Note: the PDK is modified. The flow below ran on ASAP7 with modified .lib files, in which the cells' delays, pin capacitances and power were randomly rescaled. The results are therefore not those of the original ASAP7. The other PDK files (.lef, .gds, wire RC) are unchanged.

--- config.mk ---
export PLATFORM = asap7
export DESIGN_NAME = jbi_ncio_mto_ctl
export DESIGN_NICKNAME = d
export VERILOG_FILES = /design/src/rtl/jbi_ncio_mto_pkg.sv /design/src/rtl/jbi_ncio_mto_tick.sv /design/src/rtl/jbi_ncio_mto_ctl.sv
export SDC_FILE = /design/constraint.sdc
export NUM_CORES = 1
export LEC_CHECK = 0
export BC_NLDM_LIB_FILES = /design/modified/asap7sc7p5t_AO_RVT_FF_nldm_211120.lib /design/modified/asap7sc7p5t_INVBUF_RVT_FF_nldm_220122.lib /design/modified/asap7sc7p5t_OA_RVT_FF_nldm_211120.lib /design/modified/asap7sc7p5t_SIMPLE_RVT_FF_nldm_211120.lib /design/modified/asap7sc7p5t_SEQ_RVT_FF_nldm_220123.lib
export BUFFER_PORTS_ARGS = -buffer_cell BUFx4_ASAP7_75t_R
export CORE_UTILIZATION = 35
export CORNER = BC
export CTS_BUF_LIST = BUFx8_ASAP7_75t_R
export DETAILED_ROUTE_END_ITERATION = 10
export PLACE_DENSITY_LB_ADDON = 0.12
export SLEW_MARGIN = 5
export SYNTH_ARGS = -nofsm -noshare
export SYNTH_HDL_FRONTEND = slang
export SYNTH_SLANG_ARGS = --single-unit
--- constraint.sdc ---
# times in ps, capacitances in fF
create_clock -name clk -period 503 [get_ports clk]
set_input_delay 100.6 -clock clk [delete_from_list [all_inputs] [get_ports clk]]
set_output_delay 100.6 -clock clk [all_outputs]
set_load 10 [all_outputs]
--- src/rtl/jbi_ncio_mto_pkg.sv ---
// Shared constants and the lowest-set-bit helper for the NCIO mondo/PIO timeout controller.
package jbi_ncio_mto_pkg;

    localparam int unsigned MTO_NUM_TAGS = 4;
    localparam int unsigned MTO_TAG_W    = 2;
    localparam int unsigned MTO_CNT_W    = 24;

    // Index of the lowest set bit; 0 when the vector is empty.
    function automatic logic [MTO_TAG_W-1:0] mto_lowest(input logic [MTO_NUM_TAGS-1:0] vec);
        logic [MTO_TAG_W-1:0] idx;
        idx = '0;
        for (int i = MTO_NUM_TAGS - 1; i >= 0; i--) begin
            if (vec[i]) idx = MTO_TAG_W'(i);
        end
        return idx;
    endfunction

endpackage

--- src/rtl/jbi_ncio_mto_tick.sv ---
// Programmable interval down-counter producing the shared timeout_wrap tick.
module jbi_ncio_mto_tick
    import jbi_ncio_mto_pkg::*;
#(
    parameter int unsigned CNT_W = MTO_CNT_W
) (
    input  logic             clk,
    input  logic             rst,
    input  logic [CNT_W-1:0] csr_tmo_val,
    output logic             timeout_wrap
);

    logic [CNT_W-1:0] cnt_q, cnt_d;

    // A zero count means "not loaded yet" (after reset or while disabled), so it reloads too.
    always_comb begin
        cnt_d = cnt_q;
        if (cnt_q == '0 || cnt_q == CNT_W'(1)) begin
            cnt_d = csr_tmo_val;
        end else begin
            cnt_d = cnt_q - CNT_W'(1);
        end
    end

    assign timeout_wrap = (cnt_q == CNT_W'(1));

    always_ff @(posedge clk) begin
        if (rst) begin
            cnt_q <= '0;
        end else begin
            cnt_q <= cnt_d;
        end
    end

endmodule

--- src/rtl/jbi_ncio_mto_ctl.sv ---
// NCIO timeout controller: tag allocation, slice set/clear, completion/timeout retirement, reports.
// Optional error log enabled by defining JBI_NCIO_MTO_ERR_LOG_EN.
module jbi_ncio_mto_ctl
    import jbi_ncio_mto_pkg::*;
#(
    parameter int unsigned NUM_TAGS = MTO_NUM_TAGS,
    parameter int unsigned TAG_W    = MTO_TAG_W,
    parameter int unsigned CNT_W    = MTO_CNT_W
) (
    input  logic                clk,
    input  logic                rst,
    input  logic [CNT_W-1:0]    csr_tmo_val,
    input  logic                req_vld,
    output logic                req_rdy,
    output logic [TAG_W-1:0]    req_tag,
    input  logic                cmp_vld,
    input  logic [TAG_W-1:0]    cmp_tag,
    output logic                cmp_spurious,
    output logic                timeout_wrap,
    output logic [NUM_TAGS-1:0] int_vld,
    output logic [NUM_TAGS-1:0] int_rst_l,
    input  logic [NUM_TAGS-1:0] timeout_err,
    output logic                tmo_err_vld,
    output logic [TAG_W-1:0]    tmo_err_tag
`ifdef JBI_NCIO_MTO_ERR_LOG_EN
    ,
    input  logic                err_log_clr,
    output logic                err_log_vld,
    output logic [TAG_W-1:0]    err_log_tag,
    output logic                err_log_ovf
`endif
);

    logic [NUM_TAGS-1:0] busy_q, busy_d, pend_q, pend_d;
    logic [NUM_TAGS-1:0] int_vld_q, int_rst_l_q;
    logic [NUM_TAGS-1:0] free, grant_oh, cmp_oh, tmo_set, rpt_oh;
    logic                grant, cmp_hit, rpt_fire;
    logic [TAG_W-1:0]    rpt_tag;
    logic                cmp_spurious_q, tmo_err_vld_q;
    logic [TAG_W-1:0]    tmo_err_tag_q;

    jbi_ncio_mto_tick #(
        .CNT_W (CNT_W)
    ) u_tick (
        .clk          (clk),
        .rst          (rst),
        .csr_tmo_val  (csr_tmo_val),
        .timeout_wrap (timeout_wrap)
    );

    assign free    = ~(busy_q | pend_q);
    assign req_rdy = |free;
    assign req_tag = TAG_W'(mto_lowest(MTO_NUM_TAGS'(free)));

    always_comb begin
        grant    = req_vld & req_rdy;
        grant_oh = grant ? (NUM_TAGS'(1) << req_tag) : '0;
        cmp_hit  = cmp_vld & busy_q[cmp_tag];
        cmp_oh   = cmp_hit ? (NUM_TAGS'(1) << cmp_tag) : '0;
        // Busy qualification hides the stale error while a registered clear is in flight;
        // a same-cycle completion wins over the error.
        tmo_set  = timeout_err & busy_q & ~cmp_oh;
        rpt_fire = |pend_q;
        rpt_tag  = TAG_W'(mto_lowest(MTO_NUM_TAGS'(pend_q)));
        rpt_oh   = rpt_fire ? (NUM_TAGS'(1) << rpt_tag) : '0;
        busy_d   = (busy_q | grant_oh) & ~cmp_oh & ~tmo_set;
        pend_d   = (pend_q & ~rpt_oh) | tmo_set;
    end

    always_ff @(posedge clk) begin
        if (rst) begin
            busy_q         <= '0;
            pend_q         <= '0;
            int_vld_q      <= '0;
            int_rst_l_q    <= '0;
            cmp_spurious_q <= 1'b0;
            tmo_err_vld_q  <= 1'b0;
            tmo_err_tag_q  <= '0;
        end else begin
            busy_q         <= busy_d;
            pend_q         <= pend_d;
            int_vld_q      <= grant_oh;
            int_rst_l_q    <= ~(cmp_oh | tmo_set);
            cmp_spurious_q <= cmp_vld & ~busy_q[cmp_tag];
            tmo_err_vld_q  <= rpt_fire;
            if (rpt_fire) tmo_err_tag_q <= rpt_tag;
        end
    end

    assign int_vld      = int_vld_q;
    assign int_rst_l    = int_rst_l_q;
    assign cmp_spurious = cmp_spurious_q;
    assign tmo_err_vld  = tmo_err_vld_q;
    assign tmo_err_tag  = tmo_err_tag_q;

`ifdef JBI_NCIO_MTO_ERR_LOG_EN
    logic             err_log_vld_q, err_log_ovf_q;
    logic [TAG_W-1:0] err_log_tag_q;

    // A report coinciding with clear is kept as a fresh first error.
    always_ff @(posedge clk) begin
        if (rst) begin
            err_log_vld_q <= 1'b0;
            err_log_tag_q <= '0;
            err_log_ovf_q <= 1'b0;
        end else if (err_log_clr) begin
            err_log_vld_q <= rpt_fire;
            err_log_tag_q <= rpt_fire ? rpt_tag : '0;
            err_log_ovf_q <= 1'b0;
        end else if (rpt_fire) begin
            if (err_log_vld_q) begin
                err_log_ovf_q <= 1'b1;
            end else begin
                err_log_vld_q <= 1'b1;
                err_log_tag_q <= rpt_tag;
            end
        end
    end

    assign err_log_vld = err_log_vld_q;
    assign err_log_tag = err_log_tag_q;
    assign err_log_ovf = err_log_ovf_q;
`endif

endmodule

--- asap7_excerpts/config.mk ---
# From asap7/config.mk (excerpt)
# The design's config.mk overrides what is set with ?=.
export DONT_USE_CELLS          = *x1p*_ASAP7* *xp*_ASAP7*
export DONT_USE_CELLS          += SDF* ICG*
export IO_PLACER_H             ?= M4
export IO_PLACER_V             ?= M5
export PLACE_DENSITY ?= 0.60
export MIN_ROUTING_LAYER       ?= M2
export MIN_CLK_ROUTING_LAYER   ?= M4
export MAX_ROUTING_LAYER       ?= M7
--- asap7_excerpts/tech.lef ---
# From asap7/lef/asap7_tech_1x_201209.lef (excerpt)
LAYER M2
  TYPE ROUTING ;
  DIRECTION HORIZONTAL ;
  WIDTH 0.018 ;
  PITCH 0.045 0.036 ;
END M2
LAYER M3
  TYPE ROUTING ;
  DIRECTION VERTICAL ;
  PITCH 0.036 ;
  WIDTH 0.018 ;
END M3
LAYER M4
  TYPE ROUTING ;
  DIRECTION HORIZONTAL ;
  PITCH 0.048 ;
  WIDTH 0.024 ;
END M4
LAYER M5
  TYPE ROUTING ;
  DIRECTION VERTICAL ;
  PITCH 0.048 ;
  WIDTH 0.024 ;
END M5
LAYER M6
  TYPE ROUTING ;
  DIRECTION HORIZONTAL ;
  PITCH 0.064 ;
  WIDTH 0.032 ;
END M6
LAYER M7
  TYPE ROUTING ;
  DIRECTION VERTICAL ;
  PITCH 0.064 ;
  WIDTH 0.032 ;
  TYPE ROUTING ;
  DIRECTION VERTICAL ;
END M7
# From asap7/lef/asap7sc7p5t_28_R_1x_220121a.lef (excerpt)
SITE asap7sc7p5t
  CLASS CORE ;
  SIZE 0.054 BY 0.270 ;
END asap7sc7p5t
--- asap7_excerpts/setRC.tcl ---
# From asap7/setRC.tcl (excerpt)
# kohm/um and fF/um, for estimates until the routed wires are extracted.
set_layer_rc -layer M2 -resistance 4.62311E-02 -capacitance 1.84542E-01
set_layer_rc -layer M3 -resistance 3.63251E-02 -capacitance 1.53955E-01
set_layer_rc -layer M4 -resistance 2.03083E-02 -capacitance 1.89434E-01
set_layer_rc -layer M5 -resistance 1.93005E-02 -capacitance 1.71593E-01
set_layer_rc -layer M6 -resistance 1.18619E-02 -capacitance 1.76146E-01
set_layer_rc -layer M7 -resistance 1.25311E-02 -capacitance 1.47030E-01
set_wire_rc -signal -resistance 3.23151E-02 -capacitance 1.73323E-01
set_wire_rc -clock -resistance 5.13971E-02 -capacitance 1.44549E-01
--- asap7_excerpts/modified/cells.lib ---
/* modified .lib: these are not the original PDK's values */
/* Excerpt of the modified library that the flow read. It holds, for a selection of cell families,
   the type with the most instances after synthesis (run 1). It also covers part of the worst setup
   path after synthesis (run 1). Delay tables are given for some arcs of that path, cut to the rows
   and columns near its slews and loads. The other tables are samples, cut to their first index
   points. All files have the units and conditions of the first. Other cells, attributes and tables
   are omitted. */
/* /design/modified/asap7sc7p5t_AO_RVT_FF_nldm_211120.lib (modified) */
library (asap7sc7p5t_AO_RVT_FF_nldm_211120) {
  delay_model : table_lookup;
  capacitive_load_unit (1,ff);
  leakage_power_unit : "1pW";
  time_unit : "1ps";
  voltage_unit : "1V";
  nom_voltage : 0.77;
  lu_table_template (delay_template_7x7_x1) {
    variable_1 : input_net_transition;
    variable_2 : total_output_net_capacitance;
  }
  cell (AO21x1_ASAP7_75t_R) {
    area : 0.08748;
    leakage_power () {
      value : 101.699;
    }
    pin (Y) {
      direction : output;
      function : "(A1 * A2) + (B)";
      max_capacitance : 46.08;
      timing () {
        related_pin : "A1";
        timing_sense : positive_unate;
        timing_type : combinational;
        cell_rise (delay_template_7x7_x1) {
          index_1 ("5, 10");
          index_2 ("0.72, 1.44, 2.88");
          values ( \
            "11.3211, 13.4096, 17.1504", \
            "12.1272, 14.2191, 17.9549" \
          );
        }
      }
    }
    pin (A1) {
      direction : input;
      capacitance : 0.80601;
      rise_capacitance : 0.80601;
      fall_capacitance : 0.795076;
    }
    pin (A2) {
      direction : input;
      capacitance : 0.824425;
      rise_capacitance : 0.824425;
      fall_capacitance : 0.824201;
    }
    pin (B) {
      direction : input;
      capacitance : 0.824802;
      rise_capacitance : 0.814863;
      fall_capacitance : 0.824802;
    }
  }
}
/* /design/modified/asap7sc7p5t_INVBUF_RVT_FF_nldm_220122.lib (modified) */
library (asap7sc7p5t_INVBUF_RVT_FF_nldm_211120) {
  lu_table_template (delay_template_7x7_x1) {
    variable_1 : input_net_transition;
    variable_2 : total_output_net_capacitance;
  }
  cell (BUFx2_ASAP7_75t_R) {
    area : 0.0729;
    leakage_power () {
      value : 72.1922;
    }
    pin (Y) {
      direction : output;
      function : "A";
      max_capacitance : 92.16;
      timing () {
        related_pin : "A";
        timing_sense : positive_unate;
        timing_type : combinational;
        cell_rise (delay_template_7x7_x1) {
          index_1 ("5, 10, 20");
          index_2 ("1.44, 2.88, 5.76");
          values ( \
            "12.3197, 14.54, 18.477", \
            "13.8, 16.0146, 19.9541", \
            "16.4234, 18.6242, 22.5537" \
          );
        }
      }
    }
    pin (A) {
      direction : input;
      capacitance : 0.628976;
      rise_capacitance : 0.628976;
      fall_capacitance : 0.62861;
    }
  }
  cell (INVx1_ASAP7_75t_R) {
    area : 0.04374;
    leakage_power () {
      value : 30.3331;
    }
    pin (Y) {
      direction : output;
      function : "!A";
      max_capacitance : 46.08;
      timing () {
        related_pin : "A";
        timing_sense : negative_unate;
        timing_type : combinational;
        cell_rise (delay_template_7x7_x1) {
          index_1 ("5, 10, 20");
          index_2 ("0.72, 1.44, 2.88");
          values ( \
            "4.63325, 6.39499, 9.84474", \
            "5.95176, 7.89517, 11.3294", \
            "7.81771, 10.3991, 14.4669" \
          );
        }
      }
    }
    pin (A) {
      direction : input;
      capacitance : 0.60167;
      rise_capacitance : 0.601637;
      fall_capacitance : 0.60167;
    }
  }
}
/* /design/modified/asap7sc7p5t_OA_RVT_FF_nldm_211120.lib (modified) */
library (asap7sc7p5t_OA_RVT_FF_nldm_211120) {
  lu_table_template (delay_template_7x7_x1) {
    variable_1 : input_net_transition;
    variable_2 : total_output_net_capacitance;
  }
  cell (OA21x2_ASAP7_75t_R) {
    area : 0.10206;
    leakage_power () {
      value : 116.025;
    }
    pin (Y) {
      direction : output;
      function : "(A1 * B) + (A2 * B)";
      max_capacitance : 92.16;
      timing () {
        related_pin : "A1";
        timing_sense : positive_unate;
        timing_type : combinational;
        cell_rise (delay_template_7x7_x1) {
          index_1 ("5, 10, 20");
          index_2 ("1.44, 2.88");
          values ( \
            "8.67905, 10.0833", \
            "9.49003, 10.8946", \
            "11.0449, 12.435" \
          );
        }
      }
    }
    pin (A1) {
      direction : input;
      capacitance : 0.568888;
      rise_capacitance : 0.56131;
      fall_capacitance : 0.568888;
    }
    pin (A2) {
      direction : input;
      capacitance : 0.596611;
      rise_capacitance : 0.596611;
      fall_capacitance : 0.596547;
    }
    pin (B) {
      direction : input;
      capacitance : 0.585415;
      rise_capacitance : 0.585415;
      fall_capacitance : 0.578912;
    }
  }
}
/* /design/modified/asap7sc7p5t_SIMPLE_RVT_FF_nldm_211120.lib (modified) */
library (asap7sc7p5t_SIMPLE_RVT_FF_nldm_250407) {
  lu_table_template (delay_template_7x7) {
    variable_1 : input_net_transition;
    variable_2 : total_output_net_capacitance;
  }
  power_lut_template (power_template_7x7) {
    variable_1 : input_transition_time;
    variable_2 : total_output_net_capacitance;
  }
  cell (AND3x1_ASAP7_75t_R) {
    area : 0.08748;
    cell_leakage_power : 42.5583;
    leakage_power () {
      value : 42.5583;
    }
    pin (Y) {
      direction : output;
      function : "(A * B * C)";
      max_capacitance : 46.08;
      timing () {
        related_pin : "A";
        timing_sense : positive_unate;
        timing_type : combinational;
        cell_rise (delay_template_7x7) {
          index_1 ("10, 20");
          index_2 ("2.88, 5.76");
          values ( \
            "21.9125, 29.1183", \
            "24.2178, 31.4195" \
          );
        }
      }
      internal_power () {
        related_pin : "C";
        rise_power (power_template_7x7) {
          index_1 ("5, 10, 20");
          index_2 ("0.72, 1.44, 2.88");
          values ( \
            "0.351261, 0.3608, 0.372311", \
            "0.340904, 0.35034, 0.361887", \
            "0.331294, 0.337467, 0.347753" \
          );
        }
      }
    }
    pin (A) {
      direction : input;
      capacitance : 0.816653;
      rise_capacitance : 0.815527;
      fall_capacitance : 0.816653;
    }
    pin (B) {
      direction : input;
      capacitance : 0.765559;
      rise_capacitance : 0.765559;
      fall_capacitance : 0.751595;
    }
    pin (C) {
      direction : input;
      capacitance : 0.806771;
      rise_capacitance : 0.806771;
      fall_capacitance : 0.791848;
    }
  }
  cell (AND4x1_ASAP7_75t_R) {
    area : 0.10206;
    pin (Y) {
      direction : output;
      function : "(A * B * C * D)";
      max_capacitance : 46.08;
      timing () {
        related_pin : "D";
        timing_sense : positive_unate;
        timing_type : combinational;
        cell_rise (delay_template_7x7) {
          index_1 ("20, 40");
          index_2 ("2.88, 5.76");
          values ( \
            "27.8046, 35.3665", \
            "29.233, 36.8707" \
          );
        }
      }
    }
    pin (A) {
      direction : input;
      capacitance : 0.821987;
      rise_capacitance : 0.820485;
      fall_capacitance : 0.821987;
    }
    pin (B) {
      direction : input;
      capacitance : 0.767324;
      rise_capacitance : 0.767324;
      fall_capacitance : 0.754145;
    }
    pin (C) {
      direction : input;
      capacitance : 0.765139;
      rise_capacitance : 0.765139;
      fall_capacitance : 0.75079;
    }
    pin (D) {
      direction : input;
      capacitance : 0.78757;
      rise_capacitance : 0.78757;
      fall_capacitance : 0.77231;
    }
  }
  cell (AND5x1_ASAP7_75t_R) {
    area : 0.11664;
    pin (Y) {
      direction : output;
      function : "(A * B * C * D * E)";
      max_capacitance : 368.64;
      timing () {
        related_pin : "C";
        timing_sense : positive_unate;
        timing_type : combinational;
        cell_rise (delay_template_7x7) {
          index_1 ("20, 40");
          index_2 ("5.76, 11.52");
          values ( \
            "39.9963, 54.3181", \
            "42.5642, 56.9344" \
          );
        }
      }
    }
    pin (A) {
      direction : input;
      capacitance : 0.707226;
      rise_capacitance : 0.704893;
      fall_capacitance : 0.707226;
    }
    pin (B) {
      direction : input;
      capacitance : 0.651299;
      rise_capacitance : 0.651299;
      fall_capacitance : 0.638635;
    }
    pin (C) {
      direction : input;
      capacitance : 0.649533;
      rise_capacitance : 0.649533;
      fall_capacitance : 0.63574;
    }
    pin (D) {
      direction : input;
      capacitance : 0.64913;
      rise_capacitance : 0.64913;
      fall_capacitance : 0.634581;
    }
    pin (E) {
      direction : input;
      capacitance : 0.700506;
      rise_capacitance : 0.700506;
      fall_capacitance : 0.684871;
    }
  }
  cell (NAND2x1_ASAP7_75t_R) {
    area : 0.08748;
    cell_leakage_power : 54.0369;
    leakage_power () {
      value : 54.0369;
    }
    pin (Y) {
      direction : output;
      function : "(!A) + (!B)";
      max_capacitance : 46.08;
      timing () {
        related_pin : "A";
        timing_sense : negative_unate;
        timing_type : combinational;
        cell_rise (delay_template_7x7) {
          index_1 ("5, 10, 20");
          index_2 ("0.72, 1.44");
          values ( \
            "4.49787, 5.65918", \
            "5.44851, 6.61676", \
            "7.13069, 8.52072" \
          );
        }
      }
    }
    pin (A) {
      direction : input;
      capacitance : 0.992662;
      rise_capacitance : 0.992662;
      fall_capacitance : 0.961685;
    }
    pin (B) {
      direction : input;
      capacitance : 0.994106;
      rise_capacitance : 0.992625;
      fall_capacitance : 0.994106;
    }
  }
  cell (NOR2x1_ASAP7_75t_R) {
    area : 0.08748;
    cell_leakage_power : 47.7078;
    leakage_power () {
      value : 47.7078;
    }
    pin (Y) {
      direction : output;
      function : "(!A * !B)";
      max_capacitance : 46.08;
      timing () {
        related_pin : "A";
        timing_sense : negative_unate;
        timing_type : combinational;
        cell_rise (delay_template_7x7) {
          index_1 ("5, 10");
          index_2 ("0.72, 1.44");
          values ( \
            "7.13901, 9.12662", \
            "8.42133, 10.4724" \
          );
        }
      }
    }
    pin (A) {
      direction : input;
      capacitance : 1.35091;
      rise_capacitance : 1.30541;
      fall_capacitance : 1.35091;
    }
    pin (B) {
      direction : input;
      capacitance : 1.3692;
      rise_capacitance : 1.3692;
      fall_capacitance : 1.36677;
    }
  }
  cell (OR2x2_ASAP7_75t_R) {
    area : 0.08748;
    cell_leakage_power : 85.4392;
    leakage_power () {
      value : 85.4392;
    }
    pin (Y) {
      direction : output;
      function : "(A) + (B)";
      max_capacitance : 92.16;
      timing () {
        related_pin : "A";
        timing_sense : positive_unate;
        timing_type : combinational;
        cell_rise (delay_template_7x7) {
          index_1 ("5, 10");
          index_2 ("1.44, 2.88, 5.76");
          values ( \
            "8.57022, 9.9834, 12.4747", \
            "9.50664, 10.9162, 13.412" \
          );
        }
      }
    }
    pin (A) {
      direction : input;
      capacitance : 0.620049;
      rise_capacitance : 0.606432;
      fall_capacitance : 0.620049;
    }
    pin (B) {
      direction : input;
      capacitance : 0.617805;
      rise_capacitance : 0.617805;
      fall_capacitance : 0.617189;
    }
  }
  cell (XNOR2x2_ASAP7_75t_R) {
    area : 0.16038;
    cell_leakage_power : 121.948;
    leakage_power () {
      value : 121.948;
    }
    pin (Y) {
      direction : output;
      function : "(A * B) + (!A * !B)";
      max_capacitance : 92.16;
      timing () {
        related_pin : "A";
        timing_sense : non_unate;
        timing_type : combinational;
        cell_rise (delay_template_7x7) {
          index_1 ("5, 10, 20");
          index_2 ("1.44, 2.88");
          values ( \
            "11.1971, 12.4215", \
            "11.821, 13.0483", \
            "12.913, 14.1387" \
          );
        }
      }
      internal_power () {
        related_pin : "B";
        rise_power (power_template_7x7) {
          index_1 ("5, 10, 20");
          index_2 ("1.44, 2.88");
          values ( \
            "1.30689, 1.32751", \
            "1.2944, 1.31379", \
            "1.28683, 1.30661" \
          );
        }
      }
    }
    pin (A) {
      direction : input;
      capacitance : 1.0606;
      rise_capacitance : 1.05431;
      fall_capacitance : 1.0606;
    }
    pin (B) {
      direction : input;
      capacitance : 0.994053;
      rise_capacitance : 0.994053;
      fall_capacitance : 0.899853;
    }
  }
}
/* /design/modified/asap7sc7p5t_SEQ_RVT_FF_nldm_220123.lib (modified) */
library (asap7sc7p5t_SEQ_RVT_FF_nldm_220123) {
  lu_table_template (delay_template_7x7) {
    variable_1 : input_net_transition;
    variable_2 : total_output_net_capacitance;
  }
  power_lut_template (passive_power_template_7x1) {
    variable_1 : input_transition_time;
  }
  cell (DFFHQNx1_ASAP7_75t_R) {
    area : 0.2916;
    leakage_power () {
      value : 129.6;
    }
    pin (QN) {
      direction : output;
      function : "IQN";
      max_capacitance : 46.08;
      timing () {
        related_pin : "CLK";
        timing_sense : non_unate;
        timing_type : rising_edge;
        cell_rise (delay_template_7x7) {
          index_1 ("5, 10");
          index_2 ("2.88, 5.76");
          values ( \
            "23.8184, 28.9237", \
            "24.6804, 29.7972" \
          );
        }
      }
    }
    pin (CLK) {
      direction : input;
      capacitance : 0.579431;
      rise_capacitance : 0.574368;
      fall_capacitance : 0.579431;
      internal_power () {
        when : "(!D * !QN)";
        fall_power (passive_power_template_7x1) {
          index_1 ("5, 10");
          values ( \
            "0.751836, 0.745767" \
          );
        }
      }
    }
    pin (D) {
      direction : input;
      capacitance : 0.689698;
      rise_capacitance : 0.689698;
      fall_capacitance : 0.687374;
    }
    ff (IQN,IQNN) {
      clocked_on : "CLK";
      next_state : "!D";
    }
  }
}
The following results are with the modified .lib, not the original.
# --- Word-level counts from Yosys, hierarchy flattened ---
# Cells that the tools add are included.
classes:
  n_lt_le_gt_ge: 1
  add_sub_neg: 1
  n_mux: 14
  n_shift: 3
  div_mod_pow: 0
  reduce_logical: 4
  n_mul: 0
  bitwise: 18
  eq_ne: 1
ops:
  columns: ["cell", "count"]
  rows:
  - ["$eq A24 B1 Y1 const B", 1]
  - ["$logic_not A24 Y1", 1]
  - ["$mux W24", 1]
  - ["$sub A24 B1 Y24 const B", 1]
  - ["$and A4 B4 Y4", 5]
  - ["$not A4 Y4", 5]
  - ["$mux W2", 8]
  - ["$or A4 B4 Y4", 4]
  - ["$mux W4", 3]
  - ["$shl A1 B2 Y4 const A", 3]
  - ["$reduce_or A4 Y1", 2]
  - ["$and A1 B1 Y1", 3]
  - ["$lt A2 B3 Y1 const B", 1]
  - ["$bmux W1 S2", 1]
  - ["$logic_or A1 B1 Y1", 1]
  - ["$mux W1", 1]
  - ["$not A1 Y1", 1]
totals:
  n_memories: 0
  elab_cells: 50
  output_inout_bits: 16
  ff_bits: 44
  in_bits: 34
  mem_bits_rw: 0
  mem_bits_ro: 0
  latch_bits: 0

# --- Longest topological paths before layout ---
# Gate-level depths: netlist (run 1).
logic_depth:
  word_depth: 11
  mapped_depth: 7

# --- By module ---
# A second synthesis (run 1) with hierarchy kept.
hier_totals:
  hier_cells: 267
  area_unflattened_um2: 34.540
by_module_without_submodules:
  columns: ["module", "cells_per_inst", "seq_area_each_um2", "n_inst", "area_each_um2"]
  rows:
  - ["jbi_ncio_mto_tick", 156, 6.998, 1, 20.704]
  - ["jbi_ncio_mto_ctl", 111, 5.832, 1, 13.836]

# --- Worst setup path before layout (run 1) ---
# Ideal clock, no wire load.
synth_timing:
  kind: "register -> output"
  startpoint: "register u_tick.cnt_q[16]"
  endpoint: "output port timeout_wrap"
  path_stages_with_launch: 4
  arrival_time_ps: 127.4
  required_time_ps: 402.4
  path_slack_ps: 275.0
  cell_sequence: "DFFHQNx1 AND3x1 AND4x1 AND5x1"
synth_via:
  elab_chain_cells: 1
synth_lines:
  columns: ["item", "line_no", "source"]
  rows:
  - ["start: declaration", "jbi_ncio_mto_tick.sv:13", "logic [CNT_W-1:0] cnt_q, cnt_d;"]
  - ["start signal: assignment", "jbi_ncio_mto_tick.sv:31", "cnt_q <= cnt_d;"]
  - ["$eq A24 B1 Y1", "jbi_ncio_mto_tick.sv:25", "assign timeout_wrap = (cnt_q == CNT_W'(1));"]
  - ["end: declaration", "jbi_ncio_mto_ctl.sv:19", "output logic timeout_wrap,"]
# Every way passes these cells.

# --- Worst setup path after layout (run 1) ---
# Ends and elaborated chain as after synthesis.

# --- Use of the excerpt's cells after synthesis (run 1) ---
synth_cell_usage:
  columns: ["cell", "count", "total_area_um2"]
  rows:
  - ["DFFHQNx1", 44, 12.830]
  - ["INVx1", 37, 1.618]
  - ["AND3x1", 30, 2.624]
  - ["AND4x1", 17, 1.735]
  - ["OA21x2", 15, 1.531]
  - ["NOR2x1", 15, 1.312]
  - ["AO21x1", 13, 1.137]
  - ["NAND2x1", 12, 1.050]
  - ["XNOR2x2", 11, 1.764]
  - ["BUFx2", 9, 0.656]
  - ["OR2x2", 5, 0.437]
  - ["AND5x1", 2, 0.233]
  - ["other types (17)", 56, 6.765]
  - ["total", 266, 33.694]

# --- Cell delays on the worst setup path before layout (run 1) ---
# Ideal clock, no wire load.
synth_launch:
  kind: "register -> output"
  launch_clock_arrival_ps: 0.0
synth_arcs:
  columns: ["cell", "arc", "edge_in_out", "input_transition_ps", "output_load_fF", "cell_delay_ps"]
  rows:
  - ["DFFHQNx1", "CLK to QN", "rise to rise", 0.0, 3.05, 23.3]
  - ["AND3x1", "A to Y", "rise to rise", 15.0, 3.02, 23.4]
  - ["AND4x1", "D to Y", "rise to rise", 20.0, 3.57, 29.6]
  - ["AND5x1", "C to Y", "rise to rise", 24.2, 10.00, 51.1]
synth_capture:
  arrival_time_ps: 127.4
  required_time_ps: 402.4
  path_slack_ps: 275.0

The following results are with the modified .lib, not the original.
==> results of run 1 <==
area by class of cell:
| class | instances | area, um^2 | share of cell area |
|---|---|---|---|
| inverters | 37 | 1.62 | 0.0399 |
| flip-flops and latches | 44 | 12.8 | 0.316 |
| clock inverters | 3 | 0.204 | 0.00503 |
| repair buffers | 49 | 5.00 | 0.123 |
| well taps | 72 | 2.10 | 0.0517 |
| multi-input cells | 172 | 17.9 | 0.442 |
| clock buffers | 5 | 0.875 | 0.0216 |
per-layer routing:
metal / share of wire / global-route usage
M5: 0.047 / 0.0208
M2: 0.41 / 0.126
M3: 0.45 / 0.111
M4: 0.088 / 0.0262
M6: 0 / 0
M7: 0 / 0
cells by family (layout without fill, tap and decap cells):
group	Yosys count	count (layout)	share of synthesized area
XOR/XNOR	17	17	0.0809
flip-flops	44	44	0.381
AND/OR/NAND/NOR	107	107	0.301
AO/OA/AOI/OAI	48	48	0.151
buffers and inverters	50	94	0.0865
synth_stat cells:
master,number
DFFHQNx1,44
OA33x2,2
AOI21x1,7
OR3x1,3
AO32x1,1
XOR2x2,6
OR2x2,5
OA211x2,4
AND5x1,2
AO21x2,2
AOI22x1,1
OR4x1,2
AO21x1,13
BUFx2,9
AND3x1,30
AND4x1,17
OAI21x1,2
AO221x1,1
OA21x2,15
NOR2x1,15
AND2x2,17
BUFx12f,1
BUFx6f,2
AND3x2,2
AND5x2,2
BUFx3,1
NAND2x1,12
INVx1,37
XNOR2x2,11
layout by cell type, fill, tap and decap left out, types with 11 or more instances in the layout:
| master | n |
|---|---|
| BUFx4 | 49 |
| DFFHQNx1 | 44 |
| INVx1 | 38 |
| AND3x1 | 30 |
| AND4x1 | 17 |
| AND2x2 | 17 |
| NOR2x1 | 15 |
| OA21x2 | 15 |
| AO21x1 | 13 |
| NAND2x1 | 12 |
| XNOR2x2 | 11 |
how the worst max path moves through the flow:
stage                                 from                to  slack, ps  cells past startpoint
after floorplan           u_tick.cnt_q[16]      timeout_wrap        275                      3
after detailed placement   u_tick.cnt_q[7]  u_tick.cnt_q[21]        246                      5
final                     u_tick.cnt_q[16]      timeout_wrap        229                      4
after CTS                  u_tick.cnt_q[4]      timeout_wrap        228                      4
after global placement     u_tick.cnt_q[7]  u_tick.cnt_q[21]        248                      5
after global routing       u_tick.cnt_q[4]      timeout_wrap        224                      4
stage by stage:
stage	hold slack (ps)	cell area [um^2]	setup WS, ps
after floorplan	26.5	33.7	275
after global placement	27.9	39.5	248
after detailed placement	27.5	39.5	246
after CTS	28.2	40.6	228
after global routing	29.1	40.6	224
final	29.1	40.6	229
sequential cells by signal (all words and copies together), names as in the netlist:
| signal | count |
|---|---|
| cmp_spurious | 1 |
| tmo_err_vld | 1 |
| u_tick.cnt_q | 24 |
| pend_q | 4 |
| int_rst_l | 4 |
| tmo_err_tag | 2 |
| int_vld | 4 |
| busy_q | 4 |
tightest hold or removal path: cells and delay by family, from the launching register on:
kind,cells,cell delay [ps]
buf+inv,1,4
compound gates,1,8
flops,1,24
power by group through the flow:
stage	sequential, mW	combinational, mW	clock [mW]
after CTS	0.236	0.373	0.0825
after detailed placement	0.240	0.371	0
after floorplan	0.235	0.354	0
after global placement	0.240	0.372	0
final	0.235	0.372	0.0813
after global routing	0.238	0.389	0.0860
==> impl_metrics.tcl, run 1 <==
set metrics [dict create \
    finalHoldViolCount 0 \
    cts-buffers-inserted 5 \
    fp.dieArea_um2 140 \
    root_buffer "BUFx8" \
    dp_hpwl_um 458 \
    avgSynthCellArea_um2 0.127 \
    r2r_start "u_tick.cnt_q[7]" \
    nFillCells 526 \
    ant_nets 0 \
    reg2reg_depth 5 \
    dr_wl_m4_um 56 \
    area_growth_pct 20.4 \
    clock_latency_ps 36 \
    yosysWarnings 1 \
    clk_path_buf_depth 2 \
    finalCritPeriodShare 0.546 \
    m3RoutedLength_um 289 \
    fp.dieW_um 11.8 \
    synth_nets 300 \
    arrival_ps 174 \
    fin_skew_ps 1.84 \
    clkSinkCount 44 \
    drive_gt1_frac 0.394 \
    path_delay_family "simple AND/OR/NAND/NOR gates" \
    hold_start "pend_q[3]" \
    boundaryPins 50 \
    maxSlewViolCount 0 \
    gp_congestion 0.535 \
    cpMaxStageDelayCell "AND4x1" \
    fin_crit_ps 274 \
    leakage_nw 23.0 \
    cp_data_required_time_ps 402 \
    worst_pin_slew_ps 147 \
    fin_cells 382 \
    viasPerCell 6.14 \
    hold_buffers 0 \
    crit_chain "AND3x1 > AND4x1 > AND5x1 > BUFx4" \
    power_mw 0.689 \
    crit_fanout 4 \
    diodes 0 \
    row_count 36 \
    min_to "pend_q[3]" \
    yosysSeqAreaShare 0.381 \
    p_int_mw 0.417 \
    post-cts-setup-buffer-count 0 \
    timing.critical_path.buf_inv 1 \
    post_synth_instance_area_um2 33.7 \
    fp.dieH_um 11.8 \
    cts_tree "built" \
    nets 343 \
    ir_drop_mv 4.79 \
    whs_path_depth 2 \
    end_kind "output pin" \
    crit_path_start_kind "flop" \
    crit_type "flop to output pin" \
    clockPowerShare 0.118 \
    maxCapViolations 0 \
    clock.fmax_ghz 3.64 \
    grt_max_degree 40 \
    power_switching_mw 0.271 \
    swShare 0.394 \
    cts.htree.levels 2 \
    m2_length_um 261 \
    p_seq_frac 0.342 \
    cts-resized-gates 0 \
    grt_pass1_vias 2295 \
    rsz0062_at_grt "false" \
    drtIter0Drc 38 \
    min_path_type "flop to flop" \
    cpPeakStageDelay_ps 31 \
    synth_top_area_share 0.381 \
    clk_pin_slew_ps 13 \
    core_area_um2 95.0 \
    placed_cells 374 \
    reg2reg_slack_ps 252 \
    synthDistinctLibCells 29 \
    post-route-util 0.427 \
    wirelength_um 639 \
    start_util 0.355 \
    netlist_top_cells_area "DFFHQNx1 38%, AND3x1 7.8%, XNOR2x2 5.2%, AND4x1 5.1%, INVx1 4.8%" \
    port_buffers 49 \
    vias 2347 \
    grt_usage 0.0576 \
    power.density_nw_per_um2 17000 \
    reg2reg_to "u_tick.cnt_q[21]" \
    grt_pass1_wl_mm 1.03 \
    synth-seq-cells 44 \
    synthCells 266 \
    relSlewSlack 0.541 \
    yosysTopAreaCell "DFFHQNx1" \
    finalSetupViolations 0 \
    avgRoutedWirePerCell_um 1.67 \
    p_comb_frac 0.540 \
    drcViolationCount 0 \
    fin_setup_tns_ps 0 \
    first_pass_iters 3 \
    grt_overflow 0 \
    status "complete, no violations" \
]
No activity file was read; power rests on OpenSTA's default activity.
==> run 2: changes to the inputs <==
==> constraint.sdc (replaced) <==
# times in ps, capacitances in fF
create_clock -name clk -period 240 [get_ports clk]
set_input_delay 48 -clock clk [delete_from_list [all_inputs] [get_ports clk]]
set_output_delay 48 -clock clk [all_outputs]
set_load 10 [all_outputs]
The following results are with the modified .lib, not the original.
==> run 2 against run 1 <==
  * Routed wire length is 0.63% lower
  * Total power grew 110%
  * Core utilization grew 0.40 points
  * Flip-flop and latch count stayed put
  * Via count is 1.3% lower
  * Largest power group unchanged
  * Critical path depth stayed put
  * First-iteration DRC count down 42%
==> impl_metrics.tcl, run 2 (synthesis gave the netlist of run 1 again) <==
set metrics [dict create \
    min_path_type "input pin to flop" \
    cpPeakStageDelay_ps 31 \
    viasPerCell 6.02 \
    relSlewSlack 0.806 \
    final_cell_mix "49 x BUFx4, 44 x DFFHQNx1, 39 x INVx1" \
    setup.worst_path.start "u_tick.cnt_q[16]" \
    cts_tree "built" \
    hold_buffers 0 \
    fin_skew_ps 2.34 \
    regMostFlops "u_tick.cnt_q" \
    cp_data_required_time_ps 192 \
    boundaryPins 50 \
    grt_pass1_vias 2389 \
    drtIter0Drc 22 \
    top_usage_layer "M2" \
    core_area_um2 95.0 \
    area_growth_pct 21.6 \
    leakage_nw 23.3 \
    placed_cells 377 \
    p_comb_frac 0.542 \
    port_buffers 49 \
    grt_use_m4 0.0270 \
    fin_ws_ps 18.8 \
    clock.fmax_ghz 4.52 \
    arrival_ps 173 \
    status "complete, no violations" \
    gp_congestion 0.539 \
    start_util 0.355 \
    crit_type "flop to output pin" \
    clk_pin_slew_ps 14 \
    crit_path_start_kind "flop" \
    m3_usage 0.120 \
    wirelength_um 635 \
    root_buffer "BUFx8" \
    row_count 36 \
    crit_chain "AND3x1 > AND4x1 > AND5x1 > BUFx4" \
    p_int_mw 0.877 \
    path_delay_family "simple AND/OR/NAND/NOR gates" \
    cts.htree.levels 2 \
    grt_usage 0.0590 \
    dp_hpwl_um 473 \
    diodes 0 \
    crit_fanout 4 \
    hold-worst-slack_ps 26.0 \
    min_to "int_rst_l[3]" \
    first_pass_iters 3 \
    drive_gt1_frac 0.396 \
    power.density_nw_per_um2 35300 \
    power_mw 1.45 \
    multi_input_area_um2 17.9 \
    nets 346 \
    largest_reg_flops 24 \
    place_area_um2 39.9 \
    fin_setup_tns_ps 0 \
    cpMaxStageDelayCell "AND4x1" \
    timing.critical_path.buf_inv 1 \
    finalCritPeriodShare 0.922 \
    fin_cells 385 \
    reg2reg_depth 5 \
    ir_drop_mv 9.36 \
    post-route-util 0.431 \
    clock_latency_ps 37 \
    avgRoutedWirePerCell_um 1.65 \
    finalSetupViolations 0 \
    hold_start "timeout_err[3]" \
    rsz0062_at_grt "false" \
    grt_overflow 0 \
    cts-resized-gates 0 \
    finalHoldViolCount 0 \
    vias 2317 \
    fp.dieH_um 11.8 \
    fp.dieW_um 11.8 \
    maxCapViolations 0 \
    worst_pin_slew_ps 61.9 \
    swShare 0.394 \
    nFillCells 528 \
    power_switching_mw 0.571 \
    end_kind "output pin" \
    whs_path_depth 2 \
    clockPowerShare 0.117 \
    grt_max_degree 23 \
    fp.dieArea_um2 140 \
    grt_use_m2 0.124 \
    reg2reg_to "u_tick.cnt_q[21]" \
    r2r_start "u_tick.cnt_q[7]" \
    stdcell_area_um2 41.0 \
    fin_crit_ps 221 \
    clkSinkCount 44 \
    regArea_um2 12.8 \
    grt_pass1_wl_mm 1.06 \
    maxSlewViolCount 0 \
    ant_nets 0 \
    p_seq_frac 0.341 \
    final_common_cell "BUFx4" \
    post-cts-setup-buffer-count 0 \
    clk_path_buf_depth 2 \
    drcViolationCount 0 \
    reg2reg_slack_ps 41 \
    dp_slack_ps 39.3 \
    cts-buffers-inserted 5 \
]
==> run 2: cell count changes in the layout (fill, tap and decap cells not counted) <==
cell,change
INVx6,+1
INVx1,+1
INVx3,-1
INVx4,-1
BUFx6f,+2
BUFx3,+1
==> run 2: layout make-up <==
| class | instances | area share |
|---|---|---|
| inverters | 37 | 0.0395 |
| repair buffers | 52 | 0.131 |
| clock inverters | 3 | 0.00498 |
| clock buffers | 5 | 0.0214 |
| well taps | 72 | 0.0513 |
| multi-input cells | 172 | 0.438 |
| flip-flops and latches | 44 | 0.313 |
==> run 2: how the worst max path moves through the flow <==
stage	depth (start not counted)	end
after floorplan	3	timeout_wrap
after global placement	5	u_tick.cnt_q[21]
after detailed placement	5	u_tick.cnt_q[21]
after CTS	4	timeout_wrap
after global routing	4	timeout_wrap
final	4	timeout_wrap
==> run 2: power groups by stage <==
stage / Combinational (mW) / Clock (mW) / Sequential [mW]
after floorplan: 0.742 / 0 / 0.493
after global placement: 0.786 / 0 / 0.504
after detailed placement: 0.786 / 0 / 0.503
after CTS: 0.789 / 0.172 / 0.494
after global routing: 0.821 / 0.180 / 0.499
final: 0.785 / 0.169 / 0.493
==> run 2: per-layer routing <==
metal | part of all wire | wire length [um]
M4 | 0.083 | 53
M6 | 0 | 0
M7 | 0 | 0
M2 | 0.38 | 244
M3 | 0.48 | 307
M5 | 0.044 | 28
==> run 3: changes to the inputs <==
--- a/config.mk
+++ b/config.mk
@@ -6,13 +6,13 @@
 export NUM_CORES = 1
 export LEC_CHECK = 0
 export BC_NLDM_LIB_FILES = /design/modified/asap7sc7p5t_AO_RVT_FF_nldm_211120.lib /design/modified/asap7sc7p5t_INVBUF_RVT_FF_nldm_220122.lib /design/modified/asap7sc7p5t_OA_RVT_FF_nldm_211120.lib /design/modified/asap7sc7p5t_SIMPLE_RVT_FF_nldm_211120.lib /design/modified/asap7sc7p5t_SEQ_RVT_FF_nldm_220123.lib
-export BUFFER_PORTS_ARGS = -buffer_cell BUFx4_ASAP7_75t_R
+export BUFFER_PORTS_ARGS = -buffer_cell BUFx2_ASAP7_75t_R
 export CORE_UTILIZATION = 35
 export CORNER = BC
 export CTS_BUF_LIST = BUFx8_ASAP7_75t_R
 export DETAILED_ROUTE_END_ITERATION = 10
 export PLACE_DENSITY_LB_ADDON = 0.12
-export SLEW_MARGIN = 5
+export SLEW_MARGIN = 40
 export SYNTH_ARGS = -nofsm -noshare
 export SYNTH_HDL_FRONTEND = slang
 export SYNTH_SLANG_ARGS = --single-unit
The following results are with the modified .lib, not the original.
==> run 3 against run 2 <==
  * Setup slack worse by 2.5 ps
  * Hold slack worse by 4.7 ps
  * Clock-buffer cell count unchanged
  * Highest routed layer unchanged
  * Global-route usage up 0.068 points
  * Core utilization down 1.4 points
  * Flip-flop and latch count unchanged
  * Final area down 3.3%
  * Sequential share of layout area up 1.1 points
  * Via count up 0.65%
  * Cell count up 0.26%
  * Clock skew up 0.20 ps
  * Largest cell class unchanged
  * Largest power group unchanged
==> impl_metrics.tcl, run 3 (synthesis gave the netlist of run 1 again) <==
set metrics [dict create \
    crit_chain "AND3x1 > AND4x1 > AND5x1 > BUFx2" \
    core_area_um2 95.0 \
    grt_overflow 0 \
    fp.dieW_um 11.8 \
    finalHoldViolCount 0 \
    gp_congestion 0.539 \
    avgRoutedWirePerCell_um 1.69 \
    row_count 36 \
    drtIter0Drc 43 \
    grt_usage 0.0597 \
    fin_crit_ps 224 \
    vias 2332 \
    worst_pin_slew_ps 109 \
    cts-resized-gates 0 \
    ir_drop_mv 9.80 \
    crit_fanout 4 \
    area_growth_pct 17.6 \
    cpMaxStageDelayCell "AND4x1" \
    status "complete, no violations" \
    largest_reg_flops 24 \
    boundaryPins 50 \
    clkSinkCount 44 \
    post-cts-setup-buffer-count 0 \
    fin_ws_ps 16.3 \
    hold_buffers 0 \
    root_buffer "BUFx8" \
    crit_path_start_kind "flop" \
    stdcell_area_um2 39.6 \
    first_pass_iters 4 \
    clock.fmax_ghz 4.47 \
    cts-buffers-inserted 5 \
    place_area_um2 38.5 \
    diodes 0 \
    clk_pin_slew_ps 16 \
    viasPerCell 6.04 \
    nets 347 \
    fin_setup_tns_ps 0 \
    power.density_nw_per_um2 36500 \
    fin_cells 386 \
    dp_hpwl_um 487 \
    clk_path_buf_depth 2 \
    arrival_ps 176 \
    final_common_cell "BUFx2" \
    clock_latency_ps 37 \
    fp.dieH_um 11.8 \
    cpPeakStageDelay_ps 31 \
    port_buffers 49 \
    drive_gt1_frac 0.404 \
    rsz0062_at_grt "false" \
    cts.htree.levels 2 \
    maxSlewViolCount 0 \
    dp_slack_ps 44.4 \
    placed_cells 378 \
    fin_skew_ps 2.54 \
    end_kind "output pin" \
    final_cell_mix "49 x BUFx2, 44 x DFFHQNx1, 37 x INVx1" \
    cts_tree "built" \
    cp_data_required_time_ps 192 \
    wirelength_um 653 \
    timing.critical_path.buf_inv 1 \
    relSlewSlack 0.659 \
    drcViolationCount 0 \
    path_delay_family "simple AND/OR/NAND/NOR gates" \
    grt_pass1_vias 2396 \
    leakage_nw 22.0 \
    finalCritPeriodShare 0.932 \
    finalSetupViolations 0 \
    start_util 0.355 \
    ant_nets 0 \
    fp.dieArea_um2 140 \
    crit_type "flop to output pin" \
    grt_max_degree 21 \
    regMostFlops "u_tick.cnt_q" \
    grt_pass1_wl_mm 1.08 \
    hold-worst-slack_ps 21.4 \
    maxCapViolations 0 \
    min_path_type "input pin to flop" \
]
[run 3: cell types whose count changed in the layout (fill, tap and decap cells not counted), sizes merged]
cell | previous run | this run
BUF | 57 | 58
[run 3: final cells by class]
type,instances,area [um^2]
clock buffers,5,0.875
clock inverters,3,0.262
fillers,516,55.4
inverters,37,1.62
multi-input cells,172,17.9
flip-flops and latches,44,12.8
well taps,72,2.10
repair buffers,53,3.98
[run 3: layer usage]
metal	wire (um)	up-vias	track usage
M7	0	-	0
M5	24	0	0.0196
M3	310	100	0.119
M2	265	1209	0.130
M6	0	0	0
M4	53	34	0.0241
M1	-	989	-
[run 3: through the flow]
| stage | utilization | total power [mW] |
|---|---|---|
| 2_1_floorplan | - | 1.24 |
| 3_3_place_gp | 0.405 | 1.28 |
| 3_5_place_dp | 0.405 | 1.28 |
| 4_1_cts | 0.417 | 1.46 |
| 5_1_grt | 0.417 | 1.50 |
| 6_report | 0.417 | 1.45 |
[run 3: final timing paths]
check	startpoint	to	slack [ps]	depth (start not counted)
hold reg to reg	pend_q[3]	pend_q[3]	29	2
setup reg to reg	u_tick.cnt_q[7]	u_tick.cnt_q[21]	45	5
setup / recovery	u_tick.cnt_q[16]	timeout_wrap	16	4
hold / removal	timeout_err[3]	int_rst_l[3]	21	2
[run 3: worst register-to-register path: cells and delay by family, from the launching register on]
kind            cells  stage delay [ps]
compound gates      1               28
flops               1               29
simple gates        4              137
[run 3: where the power goes]
group	internal (mW)	leakage (nW)	switching [mW]	total [mW]
registers	0.415	6.13	0.0782	0.493
logic	0.390	15.0	0.387	0.777
clock network	0.0660	0.814	0.111	0.177
total	0.871	22.0	0.576	1.45
